--- src/rtl/minisys_exc_pkg.sv ---
// Shared constants and types for the exception-entry / ERET initiator.
package minisys_exc_pkg;

  // CP0 ExcCode values used by the pipeline
  localparam logic [4:0] EXC_INT = 5'd0;
  localparam logic [4:0] EXC_SYS = 5'd8;
  localparam logic [4:0] EXC_BP  = 5'd9;
  localparam logic [4:0] EXC_RI  = 5'd10;
  localparam logic [4:0] EXC_OV  = 5'd12;

  // Common handler entry point
  localparam logic [31:0] DEFAULT_HANDLER_ADDR = 32'h0000_F000;

  // Controller sequencing states
  typedef enum logic [2:0] {
    ST_IDLE     = 3'd0,
    ST_FLUSH    = 3'd1,
    ST_ENTRY    = 3'd2,
    ST_REDIRECT = 3'd3,
    ST_ERET     = 3'd4
  } exc_state_t;

  // Index of the lowest set bit (0 when none is set; callers qualify with |vec)
  function automatic logic [2:0] lowest_set(input logic [7:0] vec);
    logic [2:0] idx;
    idx = 3'd0;
    for (int i = 7; i >= 0; i--) begin
      if (vec[i]) begin
        idx = 3'(i);
      end else begin
        idx = idx;
      end
    end
    return idx;
  endfunction

endpackage

--- src/rtl/irq_sync_edge.sv ---
// Two-flop synchroniser for one asynchronous interrupt line plus rising-edge detect.
module irq_sync_edge (
  input  logic clock,
  input  logic reset,
  input  logic async_in,
  output logic rise
);

  logic sync1_r;
  logic sync2_r;
  logic prev_r;

  // Bring the line into the clock domain and keep one cycle of history for edge detect
  always_ff @(posedge clock) begin
    if (reset) begin
      sync1_r <= 1'b0;
      sync2_r <= 1'b0;
      prev_r  <= 1'b0;
    end else begin
      sync1_r <= async_in;
      sync2_r <= sync1_r;
      prev_r  <= sync2_r;
    end
  end

  assign rise = sync2_r & ~prev_r;

endmodule

--- src/rtl/exception_ctrl.sv ---
// Exception-entry / ERET initiator: prioritises WB exceptions, ERET and latched
// interrupts, flushes the pipeline, pulses the CP0 entry write and redirects fetch.
module exception_ctrl
  import minisys_exc_pkg::*;
#(
  parameter int          NUM_IRQ      = 6,
  parameter logic [31:0] HANDLER_ADDR = DEFAULT_HANDLER_ADDR,
  parameter int          FLUSH_CYCLES = 2
) (
  input  logic               clock,
  input  logic               reset,
  input  logic [NUM_IRQ-1:0] irq_in,
  input  logic               exc_valid,
  input  logic [4:0]         exc_code_in,
  input  logic [31:0]        exc_pc,
  input  logic [31:0]        int_pc,
  input  logic               eret_in,
  input  logic [31:0]        epc_in,
  input  logic               cause_ie,
  output logic               cp0_wen,
  output logic [4:0]         cp0_exc_code,
  output logic [31:0]        cp0_pc,
  output logic               cp0_eret,
  output logic               flush,
  output logic               pc_redirect,
  output logic [31:0]        redirect_pc,
  output logic [NUM_IRQ-1:0] irq_pending,
  output logic [2:0]         irq_taken_id,
  output logic               busy
);

  localparam logic [2:0] FLUSH_LAST = 3'(FLUSH_CYCLES);

  exc_state_t         state_r;
  logic [2:0]         flush_cnt_r;
  logic [4:0]         code_r;
  logic [31:0]        pc_r;
  logic [NUM_IRQ-1:0] irq_rise_s;
  logic [NUM_IRQ-1:0] pending_r;
  logic [NUM_IRQ-1:0] clear_mask_s;
  logic [7:0]         pend8_s;
  logic [2:0]         irq_sel_s;
  logic               take_irq_s;

  for (genvar g = 0; g < NUM_IRQ; g++) begin : g_sync
    irq_sync_edge u_sync (
      .clock    (clock),
      .reset    (reset),
      .async_in (irq_in[g]),
      .rise     (irq_rise_s[g])
    );
  end

  // Pick the lowest pending line and decide whether an interrupt is taken this cycle
  always_comb begin
    pend8_s                = 8'h00;
    pend8_s[NUM_IRQ-1:0]   = pending_r;
    irq_sel_s              = lowest_set(pend8_s);
    if ((state_r == ST_IDLE) && !exc_valid && !eret_in && cause_ie && (pending_r != '0)) begin
      take_irq_s = 1'b1;
    end else begin
      take_irq_s = 1'b0;
    end
    for (int i = 0; i < NUM_IRQ; i++) begin
      clear_mask_s[i] = take_irq_s && (irq_sel_s == 3'(i));
    end
  end

  // Pending interrupts: a new edge wins over the clear of a line being taken
  always_ff @(posedge clock) begin
    if (reset) begin
      pending_r <= '0;
    end else begin
      pending_r <= (pending_r & ~clear_mask_s) | irq_rise_s;
    end
  end

  assign irq_pending = pending_r;

  // Sequencing FSM; all strobes are registered and set on the transition into their state
  always_ff @(posedge clock) begin
    if (reset) begin
      state_r      <= ST_IDLE;
      flush_cnt_r  <= 3'd0;
      code_r       <= 5'd0;
      pc_r         <= 32'd0;
      cp0_wen      <= 1'b0;
      cp0_exc_code <= 5'd0;
      cp0_pc       <= 32'd0;
      cp0_eret     <= 1'b0;
      flush        <= 1'b0;
      pc_redirect  <= 1'b0;
      redirect_pc  <= 32'd0;
      irq_taken_id <= 3'd0;
      busy         <= 1'b0;
    end else begin
      cp0_wen     <= 1'b0;
      cp0_eret    <= 1'b0;
      pc_redirect <= 1'b0;
      case (state_r)
        ST_IDLE: begin
          flush_cnt_r <= 3'd1;
          if (exc_valid) begin
            code_r  <= exc_code_in;
            pc_r    <= exc_pc;
            state_r <= ST_FLUSH;
            flush   <= 1'b1;
            busy    <= 1'b1;
          end else if (eret_in) begin
            state_r     <= ST_ERET;
            cp0_eret    <= 1'b1;
            pc_redirect <= 1'b1;
            redirect_pc <= epc_in;
            flush       <= 1'b1;
            busy        <= 1'b1;
          end else if (take_irq_s) begin
            code_r       <= EXC_INT;
            pc_r         <= int_pc;
            irq_taken_id <= irq_sel_s;
            state_r      <= ST_FLUSH;
            flush        <= 1'b1;
            busy         <= 1'b1;
          end else begin
            flush <= 1'b0;
            busy  <= 1'b0;
          end
        end
        ST_FLUSH: begin
          if (flush_cnt_r >= FLUSH_LAST) begin
            state_r      <= ST_ENTRY;
            cp0_wen      <= 1'b1;
            cp0_exc_code <= code_r;
            cp0_pc       <= pc_r;
          end else begin
            flush_cnt_r <= flush_cnt_r + 3'd1;
          end
        end
        ST_ENTRY: begin
          state_r     <= ST_REDIRECT;
          pc_redirect <= 1'b1;
          redirect_pc <= HANDLER_ADDR;
        end
        ST_REDIRECT: begin
          state_r <= ST_IDLE;
          flush   <= 1'b0;
          busy    <= 1'b0;
        end
        ST_ERET: begin
          state_r <= ST_IDLE;
          flush   <= 1'b0;
          busy    <= 1'b0;
        end
        default: begin
          state_r <= ST_IDLE;
          flush   <= 1'b0;
          busy    <= 1'b0;
        end
      endcase
    end
  end

endmodule
--- config.mk ---
export PLATFORM = asap7
export DESIGN_NAME = exception_ctrl
export DESIGN_NICKNAME = d
export VERILOG_FILES = /design/src/rtl/minisys_exc_pkg.sv /design/src/rtl/irq_sync_edge.sv /design/src/rtl/exception_ctrl.sv
export SDC_FILE = /design/constraint.sdc
export NUM_CORES = 1
export LEC_CHECK = 0
export BUFFER_PORTS_ARGS = -buffer_cell BUFx2_ASAP7_75t_R
export CAP_MARGIN = 10
export CORE_AREA = 0.5 0.5 14.6 14.8
export CORNER = WC
export CTS_BUF_LIST = BUFx8_ASAP7_75t_R BUFx16f_ASAP7_75t_R
export DETAILED_ROUTE_END_ITERATION = 8
export DIE_AREA = 0 0 15.1 15.3
export HOLD_SLACK_MARGIN = 6.0
export PLACE_DENSITY_LB_ADDON = 0.1
export SYNTH_ARGS = -nofsm -noshare
export SYNTH_HDL_FRONTEND = slang
export SYNTH_SLANG_ARGS = --single-unit
--- constraint.sdc ---
# times in ps, capacitances in fF
create_clock -name clock -period 345 [get_ports clock]
set_input_delay 0 -clock clock [delete_from_list [all_inputs] [get_ports clock]]
set_output_delay 0 -clock clock [all_outputs]
set_load 2 [all_outputs]
==> summary.log, run 1 <==
[finish] multi-input combinational cell area 39.50 um2
[timing] WHS 7.189 ps
[clock_network] number of H-tree levels 4
[timing] slew at the pin with the worst max-slew slack 252.7 ps
[detailed_routing] total length of routed M4 wires 192 um
[hold_path] worst hold stages 6
[detailed_routing] Remaining DRCs 0
[die] die outline width 15.10 um
[finish] area delta synth->final 46.55%
[hold_path] Min-Delay Path Class input port to register
[finish] most common cell after layout, fill and taps aside BUFx2_ASAP7_75t_R
[detailed_routing] number of vias in the routed layout 8070
[pwr] sequential power share 0.376
[placement] final RePlAce weighted congestion 0.5693
[placement] number of I/O port buffers 194
[pwr] portion of total power attributed to combinational logic 0.231
[timing] fmax 2740 MHz
[worst_setup_path] worst path required time 421 ps
[grt] global-route total usage across every layer 0.1085
[outcome] violations in the final reports negative setup slack
[pwr] switching power summed over all nets 336.9 uW
[worst_setup_path] Worst Reg2Reg Path Length in Cells 6
[timing] number of setup violations in the final report 81
[logic_synthesis] count of different cell masters after synthesis 31
[placement] post-placement cell count 909
[worst_setup_path] type of element capturing the critical path register
[die] number of placed I/O pins 195
[timing] worst relative slew slack 0.2104
[die] area of the placeable core 197.1 um2
[worst_setup_path] startpoint type of the worst setup path register
[detailed_routing] post-DR wirelength/cell 1.797 um
[finish] share of layout cells above drive strength 1 0.6389
[finish] n_diodes 0
[detailed_routing] top layer reached by signal wires M5
[clock_network] number of buffers added by the clock tree synthesis step 17
[clock_network] cell chosen for the clock root BUFx8_ASAP7_75t_R
[pwr] Lkg Pwr 1831 nW
[timing] final setup slack of the worst path -19.92 ps
[logic_synthesis] syn nets 816
[detailed_routing] routed length on M3 1197 um
[clock_network] Longest Clk Path Bufs 2
[logic_synthesis] Post-Synthesis Cell Area 94.99 um2
[worst_setup_path] Critical Path Source state_r[1]
[finish] nets 1266
[logic_synthesis] synthesis-stage register bit count 143
[die] num rows 52
[detailed_routing] DR iter-0 viols 102
[pwr] worst IR drop on VDD 4.052 mV
[pwr] internal portion of total power 907.1 uW
[grt] remaining global-route overflow 0
[finish] commonest cells after routing, fill and taps aside BUFx2_ASAP7_75t_R, DFFHQNx1_ASAP7_75t_R, INVx1_ASAP7_75t_R
[grt] vias in the first global route 7285
[finish] total area of sequential cells 41.70 um2
[worst_setup_path] maximum fanout encountered on the critical timing path 13
[die] die area 231.0 um2
[worst_setup_path] critical path start-end classification register to register
[worst_setup_path] crit path DAT 441 ps
[finish] Layout fillers 882
[die] effective utilization at floorplan 0.4819
[placement] sum of net half-perimeters after detailed placement 1302 um
[worst_setup_path] startpoint of the lowest-slack register-to-register path state_r[1]
[hold_path] beginning of the worst hold path exc_pc[17]
[timing] Final Hold Vio Count 0
[job] # Max-Cap Violations 0
[timing] Final Skew 15.38 ps
[finish] Post-Layout Cell Count 1270
[detailed_routing] mean number of vias per cell 6.354
[grt] first-pass GRT wire length 3242 um
[outcome] run status finished with violations
[detailed_routing] Detailed Routing Iterations Pass 1 4
[die] die outline height 15.30 um
[detailed_routing] wirelength, routed 2282 um
[clock_network] TritonCTS clock tree done
[timing] number of max-slew violations in the final report 0
[clock_network] clock-pin slew of the registers on the worst-case setup and hold paths 19 ps
[detailed_routing] Antenna Violating Nets Remaining 0
[clock_network] CTS sink cnt 143
[logic_synthesis] sequential element share of the synthesized area 0.4390
[timing] post-route minimum period 364.9 ps
[timing] final cycle utilization of the critical path 1.058
[clock_network] worst skew pair latency 117 ps
[detailed_routing] M2 Wirelength 791 um
[logic_synthesis] count of synthesis-stage warnings from yosys 1
[logic_synthesis] Post-Synthesis Mean Instance Area 0.1349 um2
[pwr] switch share 0.2704
[timing] RSZ-0062 raised after global routing true
[pwr] clock network power share 0.394
[pwr] pwr/cell area 8949 mW/mm2
[grt] largest net degree at the start of global routing 39
[logic_synthesis] synthesized netlist cell count 704
routing by layer:
| layer | vias up | GRT usage |
|---|---|---|
| M1 | 3217 | - |
| M2 | 4226 | 0.2264 |
| M3 | 508 | 0.2295 |
| M4 | 119 | 0.03597 |
| M5 | 0 | 0.03583 |
| M6 | 0 | 0 |
| M7 | - | 0 |
per-stage QoR:
stage / total power, mW / setup WS (ps) / util / setup TNS (ps) / area [um2]
CTS: 1.220 / -16.82 / 0.6537 / -642.7 / 128.9
global route: 1.277 / -30.59 / 0.7062 / -1771 / 139.2
floorplan: 0.6590 / -32.23 / - / -1385 / 95.32
detailed placement: 0.6967 / -22.99 / 0.5310 / -1359 / 104.7
global placement: 0.6936 / -11.80 / 0.5310 / -556.6 / 104.7
finish: 1.246 / -19.92 / 0.7062 / -828.0 / 139.2
power by group through the flow:
stage | Combinational, mW | Sequential, mW | Clock (mW)
floorplan | 0.184 | 0.475 | 0
global placement | 0.216 | 0.477 | 0
detailed placement | 0.219 | 0.477 | 0
CTS | 0.261 | 0.465 | 0.494
global route | 0.300 | 0.469 | 0.507
finish | 0.287 | 0.468 | 0.491
final cells by class:
cell class                      count  area share
Tap cell                          104     0.02178
Inverter                           95     0.03027
Clock buffer                       19     0.04273
Timing Repair Buffer              558      0.3092
Clock inverter                     12     0.01278
Sequential cell                   143      0.2995
Multi-Input combinational cell    339      0.2837
cell families (layout without fill, tap and decap cells):
group / Yosys count / in the layout / synth area share
buf+inv: 224 / 684 / 0.1592
compound gates: 200 / 200 / 0.2688
flops: 143 / 143 / 0.4390
simple gates: 136 / 138 / 0.1314
xor+xnor: 1 / 1 / 0.001688
cells in the mapped netlist:
master                count  share of area
AND4x1_ASAP7_75t_R        2         0.0021
OAI21x1_ASAP7_75t_R      37          0.045
BUFx12f_ASAP7_75t_R       1         0.0028
OR2x2_ASAP7_75t_R        33          0.030
AOI21x1_ASAP7_75t_R       1         0.0012
OA211x2_ASAP7_75t_R      72          0.088
NOR2x1_ASAP7_75t_R       21          0.019
NAND2x1_ASAP7_75t_R      41          0.038
AOI211x1_ASAP7_75t_R     37          0.068
NOR2x2_ASAP7_75t_R        2         0.0031
NAND3x2_ASAP7_75t_R       1         0.0031
OA21x2_ASAP7_75t_R        4         0.0043
AND2x2_ASAP7_75t_R       14          0.013
AND3x1_ASAP7_75t_R        6         0.0055
BUFx3_ASAP7_75t_R        45          0.041
NAND3x1_ASAP7_75t_R       1         0.0017
INVx3_ASAP7_75t_R         1        0.00077
AO32x1_ASAP7_75t_R       38          0.047
BUFx4f_ASAP7_75t_R        4         0.0049
OR3x1_ASAP7_75t_R        11          0.010
AO31x2_ASAP7_75t_R        1         0.0025
BUFx6f_ASAP7_75t_R        7          0.011
BUFx2_ASAP7_75t_R        72          0.055
AO21x1_ASAP7_75t_R        7         0.0064
OA31x2_ASAP7_75t_R        2         0.0046
INVx1_ASAP7_75t_R        94          0.043
XOR2x2_ASAP7_75t_R        1         0.0017
AO21x2_ASAP7_75t_R        1         0.0011
DFFHQNx1_ASAP7_75t_R    143           0.44
AND3x4_ASAP7_75t_R        1         0.0021
OR4x1_ASAP7_75t_R         3         0.0032
critical path, cell delays in order, from the launching register on:
cell                  delay [ps]
DFFHQNx1_ASAP7_75t_R          85
BUFx3_ASAP7_75t_R             38
NAND3x2_ASAP7_75t_R           16
OR3x2_ASAP7_75t_R             68
BUFx6f_ASAP7_75t_R            42
OA211x2_ASAP7_75t_R           52
AOI211x1_ASAP7_75t_R          24
registers in the layout (all words and copies together), names as in the netlist:
register               cells
cp0_exc_code               5
busy                       1
pc_r                      32
irq_pending                6
cp0_wen                    1
cp0_eret                   1
state_r                    3
g_sync.u_sync.sync2_r      6
cp0_pc                    32
irq_taken_id               3
g_sync.u_sync.sync1_r      6
pc_redirect                1
code_r                     5
flush_cnt_r                3
g_sync.u_sync.prev_r       6
redirect_pc               32
timing repair:
item                                    4_1_cts  5_1_grt
endpoints found under the setup margin      106      108
cloned                                        6        2
hold endpoints to repair                     97       88
resized for setup                            21       39
hold buffers                                192      119
setup buffers                                12        2
pin swaps                                     3        1
path summary, 6_finish.rpt:
path                        endpoint  slack (ps)
min reg2reg  g_sync[5].u_sync.prev_r          71
max                          pc_r[0]         -20
max reg2reg                  pc_r[0]         -20
min                         pc_r[17]           7
Note: power is estimated with default switching activity, not from simulation.
==> inputs of run 2 (changes only) <==
--- a/config.mk
+++ b/config.mk
@@ -9,3 +9,3 @@
 export CAP_MARGIN = 10
-export CORE_AREA = 0.5 0.5 14.6 14.8
+export CORE_AREA = 0.5 0.5 13.9 14.1
 export CORNER = WC
@@ -13,3 +13,3 @@
 export DETAILED_ROUTE_END_ITERATION = 8
-export DIE_AREA = 0 0 15.1 15.3
+export DIE_AREA = 0 0 14.4 14.6
 export HOLD_SLACK_MARGIN = 6.0
==> constraint.sdc (replaced) <==
# times in ps, capacitances in fF
create_clock -name clock -period 410 [get_ports clock]
set_input_delay 20.5 -clock clock [delete_from_list [all_inputs] [get_ports clock]]
set_output_delay 20.5 -clock clock [all_outputs]
set_load 2 [all_outputs]
==> run 2 against run 1 <==
  * The flow now finishes without violations
  * Wire length decreased by 9.5%
  * Die area decreased by 9.0%
  * Sequential power decreased by 16%
  * Non-clock buffer count decreased by 82
  * Cell count decreased by 6.9%
  * Largest cell class is now registers
  * Critical endpoint is now redirect_pc[22]
  * Global-route usage increased by 0.68 points
  * Largest power group unchanged
  * Worst hold slack got worse by 1.8 ps
==> summary.log, run 2 (synthesis gave the netlist of run 1 again) <==
[outcome] run status complete, no violations [was finished with violations]
[detailed_routing] Remaining DRCs 0 [unchanged]
[detailed_routing] number of vias in the routed layout 7629 [was 8070]
[finish] most common cell after layout, fill and taps aside BUFx2_ASAP7_75t_R [unchanged]
[die] die outline width 14.40 um [was 15.10 um]
[detailed_routing] Antenna Violating Nets Remaining 0 [unchanged]
[worst_setup_path] worst path required time 499 ps [was 421 ps]
[worst_setup_path] setup slack of the worst register-to-register path 2 ps [was -20 ps]
[detailed_routing] post-DR wirelength/cell 1.746 um [was 1.797 um]
[die] num rows 50 [was 52]
[placement] total cell area at the placement stage 103.2 um2 [was 104.7 um2]
[finish] Util after Layout 0.7304 [was 0.7062]
[die] area of the placeable core 180.1 um2 [was 197.1 um2]
[detailed_routing] DR iter-0 viols 115 [was 102]
[die] die area 210.2 um2 [was 231.0 um2]
[job] # Max-Cap Violations 0 [unchanged]
[grt] first-pass GRT wire length 3180 um [was 3242 um]
[worst_setup_path] startpoint of the lowest-slack register-to-register path state_r[0] [was state_r[1]]
[hold_path] beginning of the worst hold path int_pc[2] [was exc_pc[17]]
[grt] largest net degree at the start of global routing 39 [unchanged]
[worst_setup_path] crit-path leading delay family simple AND/OR/NAND/NOR gates [was flip-flops]
[finish] Post-Layout Cell Count 1183 [was 1270]
[worst_setup_path] biggest cell delay along the critical path 99 ps [was 85 ps]
[grt] vias in the first global route 7193 [was 7285]
[pwr] Tot Pwr 1.085 mW [was 1.246 mW]
[clock_network] CTS sink cnt 143 [unchanged]
[clock_network] number of buffers added by the clock tree synthesis step 17 [unchanged]
[placement] final RePlAce weighted congestion 0.5583 [was 0.5693]
[worst_setup_path] Worst Reg2Reg Path Length in Cells 6 [unchanged]
[timing] Final Skew 9.818 ps [was 15.38 ps]
[timing] Final Hold Vio Count 0 [unchanged]
[clock_network] clock-pin slew of the registers on the worst-case setup and hold paths 19 ps [about the same]
[finish] share of layout cells above drive strength 1 0.5928 [was 0.6389]
[finish] commonest cells after routing, fill and taps aside BUFx2_ASAP7_75t_R, DFFHQNx1_ASAP7_75t_R, INVx1_ASAP7_75t_R [unchanged]
[placement] sum of net half-perimeters after detailed placement 1271 um [was 1302 um]
[detailed_routing] wirelength, routed 2066 um [was 2282 um]
[worst_setup_path] slowest stage cell, crit path DFFHQNx1_ASAP7_75t_R [unchanged]
[clock_network] cell chosen for the clock root BUFx8_ASAP7_75t_R [unchanged]
[finish] nets 1182 [was 1266]
[worst_setup_path] critical register-to-register path endpoint redirect_pc[22] [was pc_r[0]]
[clock_network] Longest Clk Path Bufs 2 [unchanged]
[clock_network] number of H-tree levels 4 [unchanged]
[worst_setup_path] startpoint type of the worst setup path register [unchanged]
[clock_network] TritonCTS clock tree done [unchanged]
[placement] post-placement cell count 892 [was 909]
[timing] slew at the pin with the worst max-slew slack 244.9 ps [was 252.7 ps]
[die] effective utilization at floorplan 0.5275 [was 0.4819]
[pwr] pwr/cell area 8250 mW/mm2 [was 8949 mW/mm2]
[worst_setup_path] buffers plus inverters on the worst setup path 2 [unchanged]
[clock_network] worst skew pair latency 112 ps [was 117 ps]
[detailed_routing] mean number of vias per cell 6.449 [was 6.354]
[worst_setup_path] type of element capturing the critical path register [unchanged]
[worst_setup_path] maximum fanout encountered on the critical timing path 29 [was 13]
[timing] number of setup violations in the final report 0 [was 81]
[finish] n_diodes 0 [unchanged]
[finish] area of all placed cells without fillers 131.5 um2 [was 139.2 um2]
[finish] top flop regs cp0_pc: 32 flops, pc_r: 32 flops, redirect_pc: 32 flops [unchanged]
[hold_path] worst hold stages 5 [was 6]
[hold_path] Min-Delay Path Class input port to register [unchanged]
[timing] post-route minimum period 408.5 ps [was 364.9 ps]
[timing] fmax 2448 MHz [was 2740 MHz]
[die] number of placed I/O pins 195 [unchanged]
[placement] number of I/O port buffers 194 [unchanged]
[detailed_routing] Detailed Routing Iterations Pass 1 4 [unchanged]
[pwr] Lkg Pwr 1688 nW [was 1831 nW]
[grt] global-route total usage across every layer 0.1153 [was 0.1085]
[timing] final cycle utilization of the critical path 0.9962 [was 1.058]
[hold_path] hold path endpoint pc_r[2] [was pc_r[17]]
[worst_setup_path] crit-path cells BUFx6f, NAND3x2, OR3x1, NOR2x2, AO32x1, BUFx2 [was BUFx3, NAND3x2, OR3x2, BUFx6f, OA211x2, AOI211x1]
[finish] area delta synth->final 38.46% [was 46.55%]
[die] die outline height 14.60 um [was 15.30 um]
[timing] number of max-slew violations in the final report 0 [unchanged]
[grt] remaining global-route overflow 0 [unchanged]
[timing] worst relative slew slack 0.2347 [was 0.2104]
[worst_setup_path] crit path DAT 497 ps [was 441 ps]
[worst_setup_path] critical path start-end classification register to register [unchanged]
[timing] Sum Neg Setup Slack 0 ps [was -828.0 ps]
[pwr] worst IR drop on VDD 5.464 mV [was 4.052 mV]
run 2: worst reg2reg max path, stage delays in order (launching register included):
cell and delay, ps:
DFFHQNx1_ASAP7_75t_R 99, BUFx6f_ASAP7_75t_R 39, NAND3x2_ASAP7_75t_R 14, OR3x1_ASAP7_75t_R 62, NOR2x2_ASAP7_75t_R 71, AO32x1_ASAP7_75t_R 72
BUFx2_ASAP7_75t_R 30
run 2: final cells by class:
type | count | area (um2)
multi-input combinational | 337 | 38.19
sequential | 143 | 41.71
timing repair buffer | 476 | 35.36
inverter | 95 | 4.214
tap | 100 | 2.916
fill | 853 | 48.54
clock inverter | 8 | 1.589
clock buffer | 24 | 7.552
run 2: worst max-delay path by stage:
stage                              start              end  slack (ps)  cells after the start
after floorplan               state_r[1]  redirect_pc[22]          29                      8
after global placement        state_r[2]         pc_r[31]          24                      5
after detailed placement      state_r[2]         pc_r[16]          16                      5
after global routing          state_r[0]         pc_r[26]          -1                      7
final                         state_r[0]  redirect_pc[22]           2                      6
after CTS                 irq_pending[1]         pc_r[17]           6                      6
run 2: layer usage:
layer | track usage | routed length, um | share of wire | vias to the layer above
M1 | - | - | - | 3048
M2 | 0.2385 | 724 | 0.35 | 3982
M3 | 0.2453 | 1068 | 0.52 | 479
M4 | 0.04175 | 192 | 0.093 | 120
M5 | 0.03394 | 79 | 0.038 | 0
M6 | 0 | 0 | 0 | 0
M7 | 0 | 0 | 0 | -
run 2: what timing repair did:
item | CTS | global route
resized for setup | 0 | 7
setup buffers | 0 | 3
hold endpoints to repair | 88 | 36
setup endpoints to repair | 0 | 48
hold buffers | 187 | 67
run 2: metrics by stage:
stage,worst slack (ps),hold slack [ps]
global route,-1.442,6.372
detailed placement,16.13,56.04
finish,1.541,5.357
global placement,24.40,55.91
CTS,5.980,-44.33
floorplan,28.73,30.13
run 2: report_power, final:
group          switching [mW]  internal (mW)  leakage (nW)
logic                   0.102          0.115          1130
clock network           0.157          0.316           178
registers              0.0161          0.376           381
total                   0.275          0.808          1690
==> inputs of run 3 (changes only) <==
CORE_AREA = 0.5 0.5 15.5 12.7   (was 0.5 0.5 13.9 14.1)
DIE_AREA = 0 0 16 13.2   (was 0 0 14.4 14.6)
==> run 3 against run 2 <==
  * Design area down 0.94%
  * Cell count decreased by 0.51%
  * Clock skew is 1.1 ps lower
  * Critical path type unchanged
  * Total power fell by 3.2%
  * Fmax increased by 0.27%
  * Worst hold slack better by 4.1 ps
==> summary.log, run 3 (synthesis gave the netlist of run 1 again) <==
[detailed_routing] M2 Wirelength 760 um [was 724 um]
[grt] remaining global-route overflow 0 [unchanged]
[worst_setup_path] worst path required time 509 ps [was 499 ps]
[clock_network] number of buffers added by the clock tree synthesis step 17 [unchanged]
[die] die area 211.2 um2 [was 210.2 um2]
[timing] WHS 9.409 ps [was 5.357 ps]
[clock_network] CTS sink cnt 143 [unchanged]
[grt] largest net degree at the start of global routing 50 [was 39]
[finish] area delta synth->final 37.16% [was 38.46%]
[detailed_routing] post-DR wirelength/cell 1.805 um [was 1.746 um]
[clock_network] clock-pin slew of the registers on the worst-case setup and hold paths 19 ps [about the same]
[clock_network] TritonCTS clock tree done [unchanged]
[detailed_routing] total length of routed M4 wires 212 um [was 192 um]
[hold_path] Min-Delay Path Class input port to register [unchanged]
[pwr] internal portion of total power 772.3 uW [was 808.2 uW]
[worst_setup_path] crit-path cells BUFx2, AO21x2, NOR2x2, BUFx10, NAND2x1, OA211x2 [was BUFx6f, NAND3x2, OR3x1, NOR2x2, AO32x1, BUFx2]
[clock_network] cell chosen for the clock root BUFx8_ASAP7_75t_R [unchanged]
[pwr] clock network power share 0.416 [was 0.436]
[outcome] run status complete, no violations [unchanged]
[grt] first-pass GRT wire length 3247 um [was 3180 um]
[die] effective utilization at floorplan 0.5227 [was 0.5275]
[timing] post-route minimum period 407.4 ps [was 408.5 ps]
[die] die outline width 16 um [was 14.40 um]
[worst_setup_path] crit path DAT 507 ps [was 497 ps]
[die] num rows 45 [was 50]
[detailed_routing] Remaining DRCs 0 [unchanged]
[detailed_routing] Antenna Violating Nets Remaining 0 [unchanged]
[worst_setup_path] critical path start-end classification register to register [unchanged]
[pwr] switch share 0.2633 [was 0.2536]
[worst_setup_path] maximum fanout encountered on the critical timing path 28 [was 29]
[grt] vias in the first global route 7221 [was 7193]
[finish] share of layout cells above drive strength 1 0.5961 [was 0.5928]
[worst_setup_path] startpoint type of the worst setup path register [unchanged]
[pwr] portion of total power attributed to combinational logic 0.209 [was 0.202]
[timing] Final Hold Vio Count 0 [unchanged]
[clock_network] Longest Clk Path Bufs 2 [unchanged]
[pwr] Lkg Pwr 1661 nW [was 1688 nW]
[pwr] pwr/cell area 8063 mW/mm2 [was 8250 mW/mm2]
[timing] fmax 2455 MHz [was 2448 MHz]
[worst_setup_path] slowest stage cell, crit path DFFHQNx1_ASAP7_75t_R [unchanged]
[finish] nets 1186 [was 1182]
[detailed_routing] Detailed Routing Iterations Pass 1 3 [was 4]
[die] number of placed I/O pins 195 [unchanged]
[timing] Final Skew 8.732 ps [was 9.818 ps]
[pwr] worst IR drop on VDD 3.768 mV [was 5.464 mV]
[placement] final RePlAce weighted congestion 0.5803 [was 0.5583]
[timing] final cycle utilization of the critical path 0.9935 [was 0.9962]
[clock_network] worst skew pair latency 112 ps [about the same]
[placement] number of I/O port buffers 194 [unchanged]
[pwr] switching power summed over all nets 276.6 uW [was 275.2 uW]
[job] # Max-Cap Violations 0 [unchanged]
[timing] number of setup violations in the final report 0 [unchanged]
[pwr] Tot Pwr 1.051 mW [was 1.085 mW]
[worst_setup_path] type of element capturing the critical path register [unchanged]
[detailed_routing] wirelength, routed 2125 um [was 2066 um]
[placement] sum of net half-perimeters after detailed placement 1264 um [was 1271 um]
[timing] RSZ-0062 raised after global routing true
[timing] slew at the pin with the worst max-slew slack 188.1 ps [was 244.9 ps]
[timing] worst relative slew slack 0.4123 [was 0.2347]
[finish] top flop regs cp0_pc: 32 flops, pc_r: 32 flops, redirect_pc: 32 flops [unchanged]
[finish] n_diodes 0 [unchanged]
[worst_setup_path] biggest cell delay along the critical path 113 ps [was 99 ps]
[timing] number of max-slew violations in the final report 0 [unchanged]
[finish] area of all placed cells without fillers 130.3 um2 [was 131.5 um2]
[detailed_routing] routed length on M3 1077 um [was 1068 um]
[die] die outline height 13.20 um [was 14.60 um]
[placement] total cell area at the placement stage 103.1 um2 [was 103.2 um2]
[finish] most common cell after layout, fill and taps aside BUFx2_ASAP7_75t_R [unchanged]
[detailed_routing] DR iter-0 viols 155 [was 115]
[detailed_routing] mean number of vias per cell 6.572 [was 6.449]
[pwr] sequential power share 0.374 [was 0.362]
[worst_setup_path] setup slack of the worst register-to-register path 3 ps [was 2 ps]
[die] area of the placeable core 181.7 um2 [was 180.1 um2]
[finish] commonest cells after routing, fill and taps aside BUFx2_ASAP7_75t_R, DFFHQNx1_ASAP7_75t_R, INVx1_ASAP7_75t_R [unchanged]
[clock_network] number of H-tree levels 4 [unchanged]
[detailed_routing] number of vias in the routed layout 7735 [was 7629]
[grt] global-route total usage across every layer 0.1165 [was 0.1153]
-- run 3: power by group through the flow --
stage / combinational (mW) / sequential, mW / clock (mW)
3_5_place_dp: 0.177 / 0.402 / 0
6_report: 0.220 / 0.393 / 0.437
3_3_place_gp: 0.174 / 0.402 / 0
5_1_grt: 0.230 / 0.395 / 0.451
4_1_cts: 0.205 / 0.393 / 0.440
2_1_floorplan: 0.153 / 0.400 / 0
-- run 3: worst max-delay path, delay by kind of cell, from the launching register on --
kind	cells	cell delay [ps]
compound gates	2	108
simple gates	2	58
flops	1	113
buf+inv	2	104
-- run 3: final cells by class --
cell class | count | area, um2
tap | 90 | 2.624
timing repair buffer | 480 | 35.50
sequential | 143 | 41.73
inverter | 95 | 4.214
clock inverter | 10 | 1.429
clock buffer | 22 | 6.619
fill | 876 | 51.45
multi-input combinational | 337 | 38.17
-- run 3: stage by stage --
step / setup slack (ps) / setup TNS [ps] / utilization / std cells
after floorplan: 28.73 / 0 / - / 704
after global placement: 17.90 / 0 / 0.5673 / 885
after detailed placement: 8.530 / 0 / 0.5673 / 885
after CTS: 1.839 / 0 / 0.6858 / 1102
after global routing: -6.694 / -90.39 / 0.7169 / 1177
final: 2.650 / 0 / 0.7169 / 1177
-- run 3: timing repair --
item / 4_1_cts / 5_1_grt
setup endpoints to repair: 1 / 33
endpoints found under the hold margin: 96 / 67
pin swaps: 0 / 1
setup buffers: 0 / 1
hold buffers: 185 / 74
gates resized for setup: 1 / 10
-- run 3: path summary, 6_finish.rpt --
path                                   to  cells after the start                      from
setup reg to reg               cp0_pc[28]                      6                state_r[0]
hold reg to reg   g_sync[1].u_sync.prev_r                      1  g_sync[1].u_sync.sync2_r
setup / recovery               cp0_pc[28]                      6                state_r[0]
hold / removal                   pc_r[14]                      5                int_pc[14]
-- run 3: layer usage --
layer / share of wire / track usage
M3: 0.51 / 0.2327
M5: 0.035 / 0.03714
M7: 0 / 0
M6: 0 / 0
M2: 0.36 / 0.2482
M4: 0.10 / 0.05003
